Note: the PDK is modified. The flow below ran on ASAP7 with modified .lib files, in which the cells' delays, pin capacitances and power were randomly rescaled. The results are therefore not those of the original ASAP7. The other PDK files (.lef, .gds, wire RC) are unchanged.

<file path="src/rtl/prga.sv">
// RC4 keystream (PRGA) stage: decrypts a length-prefixed ciphertext using an
// S array that the upstream key-schedule stage has already prepared.
module prga (
  input  logic       clk,
  input  logic       rst_n,
  input  logic       en,
  output logic       rdy,
  output logic [7:0] s_addr,
  input  logic [7:0] s_rddata,
  output logic [7:0] s_wrdata,
  output logic       s_wren,
  output logic [7:0] ct_addr,
  input  logic [7:0] ct_rddata,
  output logic [7:0] pt_addr,
  output logic [7:0] pt_wrdata,
  output logic       pt_wren,
  output logic [3:0] state_dbg
);

  // Handshake: en is taken only on a rising clk edge where rdy=1; rdy stays low
  // from the following cycle until the run (or a reset) returns the FSM to IDLE.
  typedef enum logic [3:0] {
    IDLE   = 4'd0,
    LEN    = 4'd1,
    RD_SI  = 4'd2,
    RD_SJ  = 4'd3,
    WR_SI  = 4'd4,
    WR_SJ  = 4'd5,
    RD_PAD = 4'd6,
    XOR    = 4'd7,
    DONE   = 4'd8
  } state_t;

  state_t     state, state_nxt;
  logic [7:0] i, i_nxt;
  logic [7:0] j, j_nxt;
  logic [7:0] k, k_nxt;
  logic [7:0] len, len_nxt;
  logic [7:0] si, si_nxt;
  logic [7:0] sj, sj_nxt;

  logic [7:0] j_sum;
  logic [7:0] pad_idx;
  logic [7:0] i_inc;

  assign j_sum     = j + s_rddata;
  assign pad_idx   = si + sj;
  assign i_inc     = i + 8'd1;
  assign state_dbg = state;

  always_ff @(posedge clk) begin
    if (!rst_n) begin
      state <= IDLE;
      i     <= 8'd0;
      j     <= 8'd0;
      k     <= 8'd0;
      len   <= 8'd0;
      si    <= 8'd0;
      sj    <= 8'd0;
    end else begin
      state <= state_nxt;
      i     <= i_nxt;
      j     <= j_nxt;
      k     <= k_nxt;
      len   <= len_nxt;
      si    <= si_nxt;
      sj    <= sj_nxt;
    end
  end

  // Memory addresses are driven combinationally so that synchronous-read data
  // lands in the very next state.
  always_comb begin
    state_nxt = state;
    i_nxt     = i;
    j_nxt     = j;
    k_nxt     = k;
    len_nxt   = len;
    si_nxt    = si;
    sj_nxt    = sj;
    rdy       = 1'b0;
    s_addr    = 8'd0;
    s_wrdata  = 8'd0;
    s_wren    = 1'b0;
    ct_addr   = 8'd0;
    pt_addr   = 8'd0;
    pt_wrdata = 8'd0;
    pt_wren   = 1'b0;

    case (state)
      IDLE: begin
        rdy = 1'b1;
        if (en) begin
          ct_addr   = 8'd0;
          i_nxt     = 8'd0;
          j_nxt     = 8'd0;
          k_nxt     = 8'd0;
          state_nxt = LEN;
        end
      end
      LEN: begin
        len_nxt   = ct_rddata;
        pt_addr   = 8'd0;
        pt_wrdata = ct_rddata;
        pt_wren   = 1'b1;
        if (ct_rddata == 8'd0) begin
          state_nxt = DONE;
        end else begin
          k_nxt     = 8'd1;
          i_nxt     = 8'd1;
          s_addr    = 8'd1;
          state_nxt = RD_SI;
        end
      end
      RD_SI: begin
        si_nxt    = s_rddata;
        j_nxt     = j_sum;
        s_addr    = j_sum;
        state_nxt = RD_SJ;
      end
      RD_SJ: begin
        sj_nxt    = s_rddata;
        state_nxt = WR_SI;
      end
      WR_SI: begin
        s_addr    = i;
        s_wrdata  = sj;
        s_wren    = 1'b1;
        state_nxt = WR_SJ;
      end
      // When i equals j both writes hit one location with the same value.
      WR_SJ: begin
        s_addr    = j;
        s_wrdata  = si;
        s_wren    = 1'b1;
        state_nxt = RD_PAD;
      end
      RD_PAD: begin
        s_addr    = pad_idx;
        ct_addr   = k;
        state_nxt = XOR;
      end
      XOR: begin
        pt_addr   = k;
        pt_wrdata = s_rddata ^ ct_rddata;
        pt_wren   = 1'b1;
        if (k == len) begin
          state_nxt = DONE;
        end else begin
          k_nxt     = k + 8'd1;
          i_nxt     = i_inc;
          s_addr    = i_inc;
          state_nxt = RD_SI;
        end
      end
      DONE: begin
        state_nxt = IDLE;
      end
      default: begin
        state_nxt = IDLE;
      end
    endcase
  end

endmodule
</file>
<file path="config.mk">
export PLATFORM = asap7
export DESIGN_NAME = prga
export DESIGN_NICKNAME = d
export VERILOG_FILES = /design/src/rtl/prga.sv
export SDC_FILE = /design/constraint.sdc
export NUM_CORES = 1
export LEC_CHECK = 0
export BUFFER_PORTS_ARGS = -buffer_cell BUFx2_ASAP7_75t_R
export CAP_MARGIN = 10
export CORE_MARGIN = 1
export CORE_UTILIZATION = 30
export CORNER = WC
export CTS_BUF_LIST = BUFx4_ASAP7_75t_R
export CTS_CLUSTER_SIZE = 12
export DETAILED_ROUTE_END_ITERATION = 7
export PLACE_DENSITY_LB_ADDON = 0.2
export SYNTH_ARGS = -nofsm -noshare
export SYNTH_HDL_FRONTEND = slang
export SYNTH_SLANG_ARGS = --single-unit
export WC_NLDM_LIB_FILES = /design/modified/asap7sc7p5t_AO_RVT_SS_nldm_211120.lib /design/modified/asap7sc7p5t_INVBUF_RVT_SS_nldm_220122.lib /design/modified/asap7sc7p5t_OA_RVT_SS_nldm_211120.lib /design/modified/asap7sc7p5t_SIMPLE_RVT_SS_nldm_211120.lib /design/modified/asap7sc7p5t_SEQ_RVT_SS_nldm_220123.lib
</file>
<file path="constraint.sdc">
# times in ps, capacitances in fF
create_clock -name clk -period 2410 [get_ports clk]
set_clock_uncertainty 5 [all_clocks]
set_input_delay 482 -clock clk [delete_from_list [all_inputs] [get_ports clk]]
set_output_delay 482 -clock clk [all_outputs]
set_load 10 [all_outputs]
</file>
<file path="asap7_excerpts/config.mk">
# From asap7/config.mk (excerpt)
# A value set with ?= is a default, which the design's own settings replace.
export DONT_USE_CELLS          = *x1p*_ASAP7* *xp*_ASAP7*
export DONT_USE_CELLS          += SDF* ICG*
export PLACE_DENSITY ?= 0.60
export MIN_ROUTING_LAYER       ?= M2
export MIN_CLK_ROUTING_LAYER   ?= M4
export MAX_ROUTING_LAYER       ?= M7
</file>
<file path="asap7_excerpts/tech.lef">
# From asap7/lef/asap7_tech_1x_201209.lef (excerpt)
LAYER M1
  TYPE ROUTING ;
  DIRECTION VERTICAL ;
  PITCH 0.036 ;
  WIDTH 0.018 ;
END M1
LAYER M2
  TYPE ROUTING ;
  DIRECTION HORIZONTAL ;
  WIDTH 0.018 ;
  PITCH 0.045 0.036 ;
END M2
LAYER M3
  TYPE ROUTING ;
  DIRECTION VERTICAL ;
  PITCH 0.036 ;
  WIDTH 0.018 ;
END M3
LAYER M4
  TYPE ROUTING ;
  DIRECTION HORIZONTAL ;
  PITCH 0.048 ;
  WIDTH 0.024 ;
END M4
LAYER M5
  TYPE ROUTING ;
  DIRECTION VERTICAL ;
  PITCH 0.048 ;
  WIDTH 0.024 ;
END M5
LAYER M6
  TYPE ROUTING ;
  DIRECTION HORIZONTAL ;
  PITCH 0.064 ;
  WIDTH 0.032 ;
END M6
LAYER M7
  TYPE ROUTING ;
  DIRECTION VERTICAL ;
  PITCH 0.064 ;
  WIDTH 0.032 ;
  TYPE ROUTING ;
  DIRECTION VERTICAL ;
END M7
# From asap7/lef/asap7sc7p5t_28_R_1x_220121a.lef (excerpt)
SITE asap7sc7p5t
  CLASS CORE ;
  SIZE 0.054 BY 0.270 ;
END asap7sc7p5t
</file>
<file path="asap7_excerpts/setRC.tcl">
# From asap7/setRC.tcl (excerpt)
# kohm/um and fF/um, for estimates until the routed wires are extracted.
set_layer_rc -layer M2 -resistance 4.62311E-02 -capacitance 1.84542E-01
set_layer_rc -layer M3 -resistance 3.63251E-02 -capacitance 1.53955E-01
set_layer_rc -layer M4 -resistance 2.03083E-02 -capacitance 1.89434E-01
set_layer_rc -layer M5 -resistance 1.93005E-02 -capacitance 1.71593E-01
set_layer_rc -layer M6 -resistance 1.18619E-02 -capacitance 1.76146E-01
set_layer_rc -layer M7 -resistance 1.25311E-02 -capacitance 1.47030E-01
set_wire_rc -signal -resistance 3.23151E-02 -capacitance 1.73323E-01
set_wire_rc -clock -resistance 5.13971E-02 -capacitance 1.44549E-01
</file>
<file path="asap7_excerpts/modified/cells.lib">
/* modified .lib (not the original values) */
/* An excerpt, not the whole library; the values are the modified ones that the flow read. Cells:
   for some kinds of gate, the type with the most instances after synthesis. It also covers part of
   the worst setup path after layout. Delay tables are given for some arcs of that path, cut to the
   rows and columns near its slews and loads. Where several tables fit an arc's edges, the slowest
   sets its delay; tables that set no delay on this path are left out. Further tables are examples,
   with their first few index points only. Units and nominal conditions, the same in each file, are
   given once. Other cells, attributes and tables are omitted. */
/* /design/modified/asap7sc7p5t_AO_RVT_SS_nldm_211120.lib (modified) */
library (asap7sc7p5t_AO_RVT_SS_nldm_211120) {
  delay_model : table_lookup;
  capacitive_load_unit (1,ff);
  leakage_power_unit : "1pW";
  time_unit : "1ps";
  voltage_unit : "1V";
  input_threshold_pct_fall : 50;
  input_threshold_pct_rise : 50;
  nom_voltage : 0.63;
  output_threshold_pct_fall : 50;
  output_threshold_pct_rise : 50;
  slew_lower_threshold_pct_fall : 10;
  slew_lower_threshold_pct_rise : 10;
  slew_upper_threshold_pct_fall : 90;
  slew_upper_threshold_pct_rise : 90;
  lu_table_template (delay_template_7x7_x1) {
    variable_1 : input_net_transition;
    variable_2 : total_output_net_capacitance;
  }
  cell (AO21x1_ASAP7_75t_R) {
    area : 0.08748;
    leakage_power () {
      value : 781.829;
    }
    pin (Y) {
      direction : output;
      function : "(A1 * A2) + (B)";
      timing () {
        related_pin : "A1";
        timing_sense : positive_unate;
        timing_type : combinational;
        cell_rise (delay_template_7x7_x1) {
          index_1 ("5, 10, 20");
          index_2 ("0.72, 1.44");
          values ( \
            "24.5304, 29.7503", \
            "25.7857, 31.0087", \
            "28.2136, 33.4025" \
          );
        }
      }
    }
    pin (A1) {
      direction : input;
      capacitance : 0.509361;
    }
    pin (A2) {
      direction : input;
      capacitance : 0.522969;
    }
    pin (B) {
      direction : input;
      capacitance : 0.52385;
    }
  }
}
/* /design/modified/asap7sc7p5t_INVBUF_RVT_SS_nldm_220122.lib (modified) */
library (asap7sc7p5t_INVBUF_RVT_SS_nldm_211120) {
  lu_table_template (delay_template_7x7_x1) {
    variable_1 : input_net_transition;
    variable_2 : total_output_net_capacitance;
  }
  power_lut_template (power_template_7x7_x1) {
    variable_1 : input_transition_time;
    variable_2 : total_output_net_capacitance;
  }
  cell (BUFx2_ASAP7_75t_R) {
    area : 0.0729;
    leakage_power () {
      value : 1829.32;
    }
    pin (Y) {
      direction : output;
      function : "A";
      timing () {
        related_pin : "A";
        timing_sense : positive_unate;
        timing_type : combinational;
        cell_fall (delay_template_7x7_x1) {
          index_1 ("5, 10, 20");
          index_2 ("5.76, 11.52, 23.04");
          values ( \
            "43.8582, 59.6215, 90.2475", \
            "45.6549, 61.4341, 92.0587", \
            "49.6028, 65.41, 96.0663" \
          );
        }
      }
      internal_power () {
        related_pin : "A";
        rise_power (power_template_7x7_x1) {
          index_1 ("5, 10");
          index_2 ("1.44, 2.88, 5.76");
          values ( \
            "0.167059, 0.174669, 0.180623", \
            "0.16475, 0.172104, 0.178122" \
          );
        }
      }
    }
    pin (A) {
      direction : input;
      capacitance : 0.48624;
    }
  }
  cell (INVx1_ASAP7_75t_R) {
    area : 0.04374;
    leakage_power () {
      value : 403.08;
    }
    pin (Y) {
      direction : output;
      function : "!A";
      timing () {
        related_pin : "A";
        timing_sense : negative_unate;
        timing_type : combinational;
        cell_fall (delay_template_7x7_x1) {
          index_1 ("40, 80, 160");
          index_2 ("0.72, 1.44");
          values ( \
            "15.6277, 20.4741", \
            "21.0754, 28.0618", \
            "28.5196, 38.1667" \
          );
        }
      }
    }
    pin (A) {
      direction : input;
      capacitance : 0.393561;
    }
  }
}
/* /design/modified/asap7sc7p5t_OA_RVT_SS_nldm_211120.lib (modified) */
library (asap7sc7p5t_OA_RVT_SS_nldm_211120) {
  lu_table_template (delay_template_7x7_x1) {
    variable_1 : input_net_transition;
    variable_2 : total_output_net_capacitance;
  }
  power_lut_template (power_template_7x7_x1) {
    variable_1 : input_transition_time;
    variable_2 : total_output_net_capacitance;
  }
  cell (OA211x2_ASAP7_75t_R) {
    area : 0.11664;
    leakage_power () {
      value : 2244.72;
    }
    pin (Y) {
      direction : output;
      function : "(A1 * B * C) + (A2 * B * C)";
      timing () {
        related_pin : "A1";
        timing_sense : positive_unate;
        timing_type : combinational;
        cell_rise (delay_template_7x7_x1) {
          index_1 ("5, 10, 20");
          index_2 ("1.44, 2.88, 5.76");
          values ( \
            "35.5639, 41.6969, 51.9631", \
            "36.8681, 42.9861, 53.2647", \
            "39.6517, 45.7876, 56.0483" \
          );
        }
      }
      internal_power () {
        related_pin : "C";
        when : "(!A1 * A2 * B)";
        rise_power (power_template_7x7_x1) {
          index_1 ("5, 10, 20");
          index_2 ("1.44, 2.88");
          values ( \
            "0.132668, 0.136144", \
            "0.132044, 0.135531", \
            "0.130945, 0.134709" \
          );
        }
      }
    }
    pin (A1) {
      direction : input;
      capacitance : 0.443468;
    }
    pin (A2) {
      direction : input;
      capacitance : 0.471775;
    }
    pin (B) {
      direction : input;
      capacitance : 0.357643;
    }
    pin (C) {
      direction : input;
      capacitance : 0.367653;
    }
  }
}
/* /design/modified/asap7sc7p5t_SIMPLE_RVT_SS_nldm_211120.lib (modified) */
library (asap7sc7p5t_SIMPLE_RVT_SS_nldm_211120) {
  lu_table_template (delay_template_7x7_x1) {
    variable_1 : input_net_transition;
    variable_2 : total_output_net_capacitance;
  }
  cell (AND2x2_ASAP7_75t_R) {
    area : 0.08748;
    pin (Y) {
      direction : output;
      function : "(A * B)";
      timing () {
        related_pin : "B";
        timing_sense : positive_unate;
        timing_type : combinational;
        cell_fall (delay_template_7x7_x1) {
          index_1 ("20, 40, 80");
          index_2 ("1.44, 2.88");
          values ( \
            "46.5179, 53.005", \
            "56.4555, 62.8238", \
            "71.8307, 78.7838" \
          );
        }
      }
    }
    pin (A) {
      direction : input;
      capacitance : 0.407221;
    }
    pin (B) {
      direction : input;
      capacitance : 0.446253;
    }
  }
  cell (AND3x1_ASAP7_75t_R) {
    area : 0.08748;
    leakage_power () {
      value : 904.68;
    }
    pin (Y) {
      direction : output;
      function : "(A * B * C)";
    }
    pin (A) {
      direction : input;
      capacitance : 0.499288;
    }
    pin (B) {
      direction : input;
      capacitance : 0.465131;
    }
    pin (C) {
      direction : input;
      capacitance : 0.464412;
    }
  }
  cell (FAx1_ASAP7_75t_R) {
    area : 0.20412;
    pin (CON) {
      direction : output;
      function : "(!A * !B) + (!A * !CI) + (!B * !CI)";
      timing () {
        related_pin : "CI";
        timing_sense : negative_unate;
        timing_type : combinational;
        when : "(!A * B)";
        cell_rise (delay_template_7x7_x1) {
          index_1 ("20, 40");
          index_2 ("1.44, 2.88");
          values ( \
            "62.3049, 90.2892", \
            "71.3107, 99.5793" \
          );
        }
      }
    }
    pin (SN) {
      direction : output;
      function : "(A * B * !CI) + (A * !B * CI) + (!A * B * CI) + (!A * !B * !CI)";
    }
    pin (A) {
      direction : input;
      capacitance : 1.58053;
    }
    pin (B) {
      direction : input;
      capacitance : 1.72938;
    }
    pin (CI) {
      direction : input;
      capacitance : 1.31233;
    }
  }
  cell (MAJx2_ASAP7_75t_R) {
    area : 0.13122;
    leakage_power () {
      value : 2798.28;
    }
    pin (Y) {
      direction : output;
      function : "(A * B) + (A * C) + (B * C)";
    }
    pin (A) {
      direction : input;
      capacitance : 0.522527;
    }
    pin (B) {
      direction : input;
      capacitance : 0.983456;
    }
    pin (C) {
      direction : input;
      capacitance : 0.829664;
    }
  }
  cell (NAND2x1_ASAP7_75t_R) {
    area : 0.08748;
    leakage_power () {
      value : 877.114;
    }
    pin (Y) {
      direction : output;
      function : "(!A) + (!B)";
      timing () {
        related_pin : "A";
        timing_sense : negative_unate;
        timing_type : combinational;
        cell_rise (delay_template_7x7_x1) {
          index_1 ("5, 10, 20");
          index_2 ("0.72, 1.44, 2.88");
          values ( \
            "14.7943, 19.4853, 28.6698", \
            "16.4193, 21.1507, 30.3732", \
            "19.9158, 24.6184, 33.8413" \
          );
        }
      }
    }
    pin (A) {
      direction : input;
      capacitance : 0.860156;
    }
    pin (B) {
      direction : input;
      capacitance : 0.859733;
    }
  }
  cell (NOR2x1_ASAP7_75t_R) {
    area : 0.08748;
    leakage_power () {
      value : 1379.58;
    }
    pin (Y) {
      direction : output;
      function : "(!A * !B)";
      timing () {
        related_pin : "A";
        timing_sense : negative_unate;
        timing_type : combinational;
        cell_rise (delay_template_7x7_x1) {
          index_1 ("5, 10, 20");
          index_2 ("0.72, 1.44, 2.88");
          values ( \
            "13.2475, 17.6651, 26.4038", \
            "14.798, 19.2483, 28.023", \
            "17.4821, 21.9657, 30.7938" \
          );
        }
      }
    }
    pin (A) {
      direction : input;
      capacitance : 0.620535;
    }
    pin (B) {
      direction : input;
      capacitance : 0.630732;
    }
  }
  cell (OR3x1_ASAP7_75t_R) {
    area : 0.08748;
    leakage_power () {
      value : 672.974;
    }
    pin (Y) {
      direction : output;
      function : "(A) + (B) + (C)";
      timing () {
        related_pin : "A";
        timing_sense : positive_unate;
        timing_type : combinational;
        cell_fall (delay_template_7x7_x1) {
          index_1 ("10, 20, 40");
          index_2 ("0.72, 1.44, 2.88");
          values ( \
            "45.9343, 52.1238, 62.2415", \
            "48.4139, 54.6019, 64.7046", \
            "54.6228, 60.7724, 70.8811" \
          );
        }
      }
    }
    pin (A) {
      direction : input;
      capacitance : 0.560163;
    }
    pin (B) {
      direction : input;
      capacitance : 0.521121;
    }
    pin (C) {
      direction : input;
      capacitance : 0.521652;
    }
  }
  cell (XNOR2x2_ASAP7_75t_R) {
    area : 0.16038;
    leakage_power () {
      value : 2591.17;
    }
    pin (Y) {
      direction : output;
      function : "(A * B) + (!A * !B)";
    }
    pin (A) {
      direction : input;
      capacitance : 0.911213;
    }
    pin (B) {
      direction : input;
      capacitance : 0.867379;
    }
  }
  cell (XOR2x2_ASAP7_75t_R) {
    area : 0.16038;
    pin (Y) {
      direction : output;
      function : "(A * !B) + (!A * B)";
      timing () {
        related_pin : "A";
        timing_sense : positive_unate;
        timing_type : combinational;
        when : "!B";
        cell_fall (delay_template_7x7_x1) {
          index_1 ("20, 40, 80");
          index_2 ("1.44, 2.88, 5.76");
          values ( \
            "65.4938, 73.7931, 87.2079", \
            "75.1131, 83.3175, 96.7289", \
            "92.1493, 100.63, 113.851" \
          );
        }
      }
    }
    pin (A) {
      direction : input;
      capacitance : 0.855728;
    }
    pin (B) {
      direction : input;
      capacitance : 0.910168;
    }
  }
}
/* /design/modified/asap7sc7p5t_SEQ_RVT_SS_nldm_220123.lib (modified) */
library (asap7sc7p5t_SEQ_RVT_SS_nldm_220123) {
  lu_table_template (delay_template_7x7) {
    variable_1 : input_net_transition;
    variable_2 : total_output_net_capacitance;
  }
  power_lut_template (passive_power_template_7x1) {
    variable_1 : input_transition_time;
  }
  cell (DFFHQNx1_ASAP7_75t_R) {
    area : 0.2916;
    leakage_power () {
      value : 3022.31;
    }
    pin (QN) {
      direction : output;
      function : "IQN";
      timing () {
        related_pin : "CLK";
        timing_sense : non_unate;
        timing_type : rising_edge;
        cell_rise (delay_template_7x7) {
          index_1 ("5, 10, 20");
          index_2 ("0.72, 1.44");
          values ( \
            "82.6722, 91.8416", \
            "84.8406, 94.0038", \
            "89.2568, 98.4142" \
          );
        }
      }
    }
    pin (CLK) {
      direction : input;
      capacitance : 0.437705;
      internal_power () {
        when : "(!D * !QN)";
        fall_power (passive_power_template_7x1) {
          index_1 ("5, 10, 20");
          values ( \
            "0.7627, 0.759146, 0.752222" \
          );
        }
      }
    }
    pin (D) {
      direction : input;
      capacitance : 0.514231;
    }
    ff (IQN,IQNN) {
      clocked_on : "CLK";
      next_state : "!D";
    }
  }
}
</file>
Results with the modified .lib:
==> Yosys cells after proc, flatten, opt, wreduce, memory -nomap -nowiden <==
Cells that the tools add are included.
W data, S select, Z words.
{ "word_totals": {"ff_bits": 52, "latchBits": 0, "mem_bits_rw": 0, "mem_bits_ro": 0, "in_bits": 19, "output_inout_bits": 47, "word_cells": 52, "mem_count": 0} }
{ "classes": {"addsub": 4, "n_mul": 0, "n_div": 0, "n_lt_le_gt_ge": 0, "n_eq_ne": 11, "shift": 0, "mux": 21, "bitwise_logic": 1, "reduce_logical": 8} }
{ "op_table": {"columns": ["cell", "count"], "rows": [
  ["$mux W8", 7],
  ["$pmux W8 S2", 3],
  ["$pmux W8 S3", 2],
  ["$pmux W8 S6", 1],
  ["$pmux W4 S8", 1],
  ["$add A8 B1 Y8 const B", 2],
  ["$add A8 B8 Y8", 2],
  ["$eq A4 B3 Y1 const B", 4],
  ["$mux W4", 3],
  ["$eq A4 B2 Y1 const B", 2],
  ["$eq A8 B8 Y1", 1],
  ["$logic_not A8 Y1", 1],
  ["$xor A8 B8 Y8", 1],
  ["$ne A2 B2 Y1 const B", 3],
  ["$eq A4 B1 Y1 const B", 1],
  ["$logic_not A4 Y1", 1],
  ["$mux W1", 4],
  ["$reduce_and A4 Y1", 1],
  ["$reduce_or A2 Y1", 2],
  ["$reduce_bool A3 Y1", 1],
  ["$reduce_and A2 Y1", 1],
  ["$reduce_bool A2 Y1", 1]
]} }

==> Depth between registers and ports, before layout <==
{ "logic_depth": {"word_depth": 3, "mapped_depth": 10} }

==> Worst setup path before layout <==
OpenSTA, ideal clock, no wires.
{ "synth_path": {"kind": "in2out", "start": "in s_rddata[0]", "end": "out s_addr[4]", "t_arrival_ps": 1015.9, "required_time_ps": 1923.0, "slack_ps": 907.1, "path_stages": 9, "path_cell_list": "BUFx2 AND2x2 FAx1 INVx1 MAJx2 MAJx2 XOR2x2 AND2x2 OR3x1"} }
{ "synth_via": {"elab_chain_len": 2} }
{ "synth_lines": {"columns": ["element", "line", "rtl"], "rows": [
  ["start, declared", "9", "input logic [7:0] s_rddata,"],
  ["$add A8 B8 Y8", "46", "assign j_sum = j + s_rddata;"],
  ["$pmux W8 S6", "90", "case (state)"],
  ["end, declared", "8", "output logic [7:0] s_addr,"]
]} }
No other way between the ends.

==> Worst setup path in the final report <==
Ends and elaborated chain as after synthesis.

==> Cells and area after synthesis, for the excerpt's cell types <==
{ "synth_cell_usage": {"columns": ["cell", "count", "area_um2"], "rows": [
  ["BUFx2", 68, 4.957],
  ["DFFHQNx1", 52, 15.163],
  ["INVx1", 48, 2.100],
  ["NAND2x1", 45, 3.937],
  ["OA211x2", 42, 4.899],
  ["NOR2x1", 40, 3.499],
  ["AND3x1", 29, 2.537],
  ["AO21x1", 27, 2.362],
  ["AND2x2", 20, 1.750],
  ["XNOR2x2", 17, 2.726],
  ["XOR2x2", 17, 2.726],
  ["OR3x1", 12, 1.050],
  ["MAJx2", 11, 1.443],
  ["FAx1", 2, 0.408],
  ["other types (23)", 98, 11.402],
  ["total", 528, 60.959]
]} }

==> Worst setup path after layout, arc by arc <==
With extracted wires. A load is pins plus wire; the timer also models wire resistance, so a delay can differ from the table's value at that load.
{ "layout_path_start": {"kind": "in2out", "input_arrival_ps": 482.0} }
{ "layout_arcs": {"columns": ["cell", "pins", "edge_in_out", "wire_delay_in_ps", "input_slew_ps", "fanout", "output_load_fF", "cell_delay_ps"], "rows": [
  ["BUFx2", "A to Y", "fall to fall", 0.0, 0.1, 10, 7.52, 45.9],
  ["AND2x2", "B to Y", "fall to fall", 2.0, 51.7, 1, 1.38, 60.6],
  ["FAx1", "CI to CON", "fall to rise", 0.1, 21.7, 2, 1.57, 65.6],
  ["INVx1", "A to Y", "rise to fall", 0.1, 113.9, 1, 0.90, 26.2],
  ["MAJx2", "C to Y", "fall to fall", 0.1, 28.8, 2, 1.84, 74.0],
  ["MAJx2", "C to Y", "fall to fall", 0.3, 32.0, 1, 0.92, 70.2],
  ["XOR2x2", "A to Y", "fall to fall", 0.1, 24.3, 1, 0.60, 62.7],
  ["AND2x2", "B to Y", "fall to fall", 0.0, 21.5, 2, 1.21, 46.2],
  ["OR3x1", "A to Y", "fall to fall", 0.1, 22.6, 1, 0.61, 48.2],
  ["BUFx2", "A to Y", "fall to fall", 0.0, 19.4, 1, 10.10, 60.7]
]} }
{ "layout_path_end": {"t_arrival_ps": 1046.2, "required_time_ps": 1923.0, "slack_ps": 876.8} }

Results with the modified .lib:
==> run metrics <==
CTS hold repair buffers 0; # resized after CTS 0; cell breakdown of the critical path BUFx2 > AND2x2 > FAx1 > INVx1 > MAJx2 > MAJx2 > XOR2x2 > AND2x2 > OR3x1 > BUFx2; core region area 199.4 um2; Final Hold Viols 0; Worst-path clk slew just under 50 ps; # clock sinks 52; most common cell after layout, fill and taps aside BUFx2; Detailed Place HPWL 1.061 mm; CP required a little under 2000 ps; synthesized instance count 528; Min Hold Slack 118.9 ps; slowest stage cell, crit path MAJx2; top cells by area, synth DFFHQNx1, BUFx2, OA211x2; register area share after synthesis ~25%; share of cells above drive strength 1 45.51%; io pins 66; main flop type after synthesis DFFHQNx1; first-pass GRT wire length 2.194 mm; Crit path buffers/inverters 3; Clock Tree Root BUFx4; RePlAce Congestion 0.5672; post-route setup slack 876.8 ps; via/cell ratio 7.016; antenna cells 0; DRT Wirelength 1.453 mm; CTS tree built; # H-tree levels 2; Max VDD drop approximately 0.30 mV; TritonRoute pass-1 iters 4; synthesis warning total 1; Tcrit/Tclk final 63.62%; vias in the first global route 4091; die area around 260 um2; family with the most delay on the worst path adder cells; Synthesized Nets between 500 and 600; routed via count 4476; Die Width 16.25 um; startpoint class of the critical path input port; number of I/O port buffers between 60 and 70; pre-CTS setup slack 876.3 ps; largest net degree at the start of global routing 51; Yosys top cell by area DFFHQNx1; GRT Overall Usage between 6 and 7%; Clock Tree Buf Depth 2; FF/Latch Area 15.18 um2; critical path type in2out; post-synth top area share roughly 25%; status complete, no violations; Syn-to-layout area delta 6.171%; # DRC 0; Post-Place Cells 630; final max-slew violation count 0; grt ovf 0; Die Y 16.25 um; TNS Setup 0 ps; PwrDens ~1100 mW/mm2; HP Class reg2reg; CP arrival 1046 ps; Max-Slew Margin vs Limit 20.05%; Post-CTS Setup Inserts 0; Yosys cell types 37; Core Rows 52; Leakage 756.5 nW; Max Cap Viol 0; post-layout min period 1533 ps; clock buffer count from CTS 5; CP peak stage delay ~74 ps; setup violators final 0; area of the multi-input gates 38.13 um2; mean post-synth cell area 0.1155 um2; Least-Margin Pin Slew 255.8 ps; synthesized flop and latch total 52; Synth Cell Area 60.96 um2; CP Capture Type primary output; fill count 995; Max Fanout on Critical Path 10; detailed-route wire length per cell 2.277 um; most frequent cells in the layout BUFx2, DFFHQNx1, INVx1; RSZ-0062 raised after global routing false; Final ANT Viol Nets 0; DRT iter0 DRCs 123; worst skew pair latency 97 ps; Synth async-reset ratio 0%; initial core utilization 30.57%; Peak Freq between 600 and 700 MHz; final cell count without fillers 638; Layout Nets about 550
## metal layers
metal / up-vias / global-route usage, % / routed length, um
M7: - / 0 / 0
M6: 0 / 0 / 0
M5: 0 / 1.699 / 51
M4: 51 / 1.741 / 80
M3: 191 / 13.23 / 692
M2: 2485 / 15.53 / 629
M1: 1749 / - / -
## final cells by class
class	instances	share of cell area [%]
multi-input cells	355	58.91
inverters	48	3.244
well taps	104	4.686
clock inverters	3	0.7885
flip-flops and latches	52	23.45
repair buffers	71	8.132
clock buffers	5	0.7885
## stage by stage
step	power (W)	instance area, um2	util [%]
after floorplan	0.00005715	60.96	-
after global placement	0.00005885	63.70	31.95
after detailed placement	0.00005893	63.70	31.95
after CTS	0.00006942	64.72	32.46
after global routing	0.00007090	64.72	32.46
final	0.00006899	64.72	32.46
## path summary, 6_finish.rpt
path	from	end	slack, ps	cells after the start
setup / recovery	s_rddata[0]	s_addr[4]	877	10
setup reg to reg	state_dbg[0]	i[5]	1774	7
hold / removal	j[0]	j[0]	119	1
hold reg to reg	j[0]	j[0]	119	1
## logic make-up (layout without fill, tap and decap cells)
group	after synthesis	count (layout)	synth area share [%]
buffers and inverters	121	127	12.58
and+or+nand+nor	167	167	24.47
xor gates and xnor gates	36	36	9.519
adders and majority gates	13	13	3.038
AOI/OAI and AO/OA	139	139	25.52
DFF	52	52	24.87
## flip-flops by register name, indices dropped and copies added (netlist names)
register,flops
i,8
si,8
state_dbg,4
j,8
len,8
k,8
sj,8
## Yosys cell counts (2+ instances only)
library cell  instances
OR2x2                10
OA22x2                3
AND4x1                2
XOR2x2               17
OA21x2               37
AO32x1                3
MAJx2                11
BUFx2                68
INVx1                48
NAND2x1              45
OAI21x1              10
FAx1                  2
OR4x1                 5
OR3x1                12
AOI21x1               3
AO22x1                4
AO221x1               2
AND2x2               20
AND3x1               29
OAI22x1               4
DFFHQNx1             52
BUFx3                 4
XNOR2x2              17
AO21x1               27
NOR2x1               40
OA211x2              42
## power breakdown
| part | switching, W | internal, W |
|---|---|---|
| sequential | 0.00000134 | 0.0000367 |
| combinational | 0.00000921 | 0.00000937 |
| clock | 0.00000703 | 0.00000457 |
| total | 0.0000176 | 0.0000506 |
Note: power is estimated with default switching activity, not from simulation.
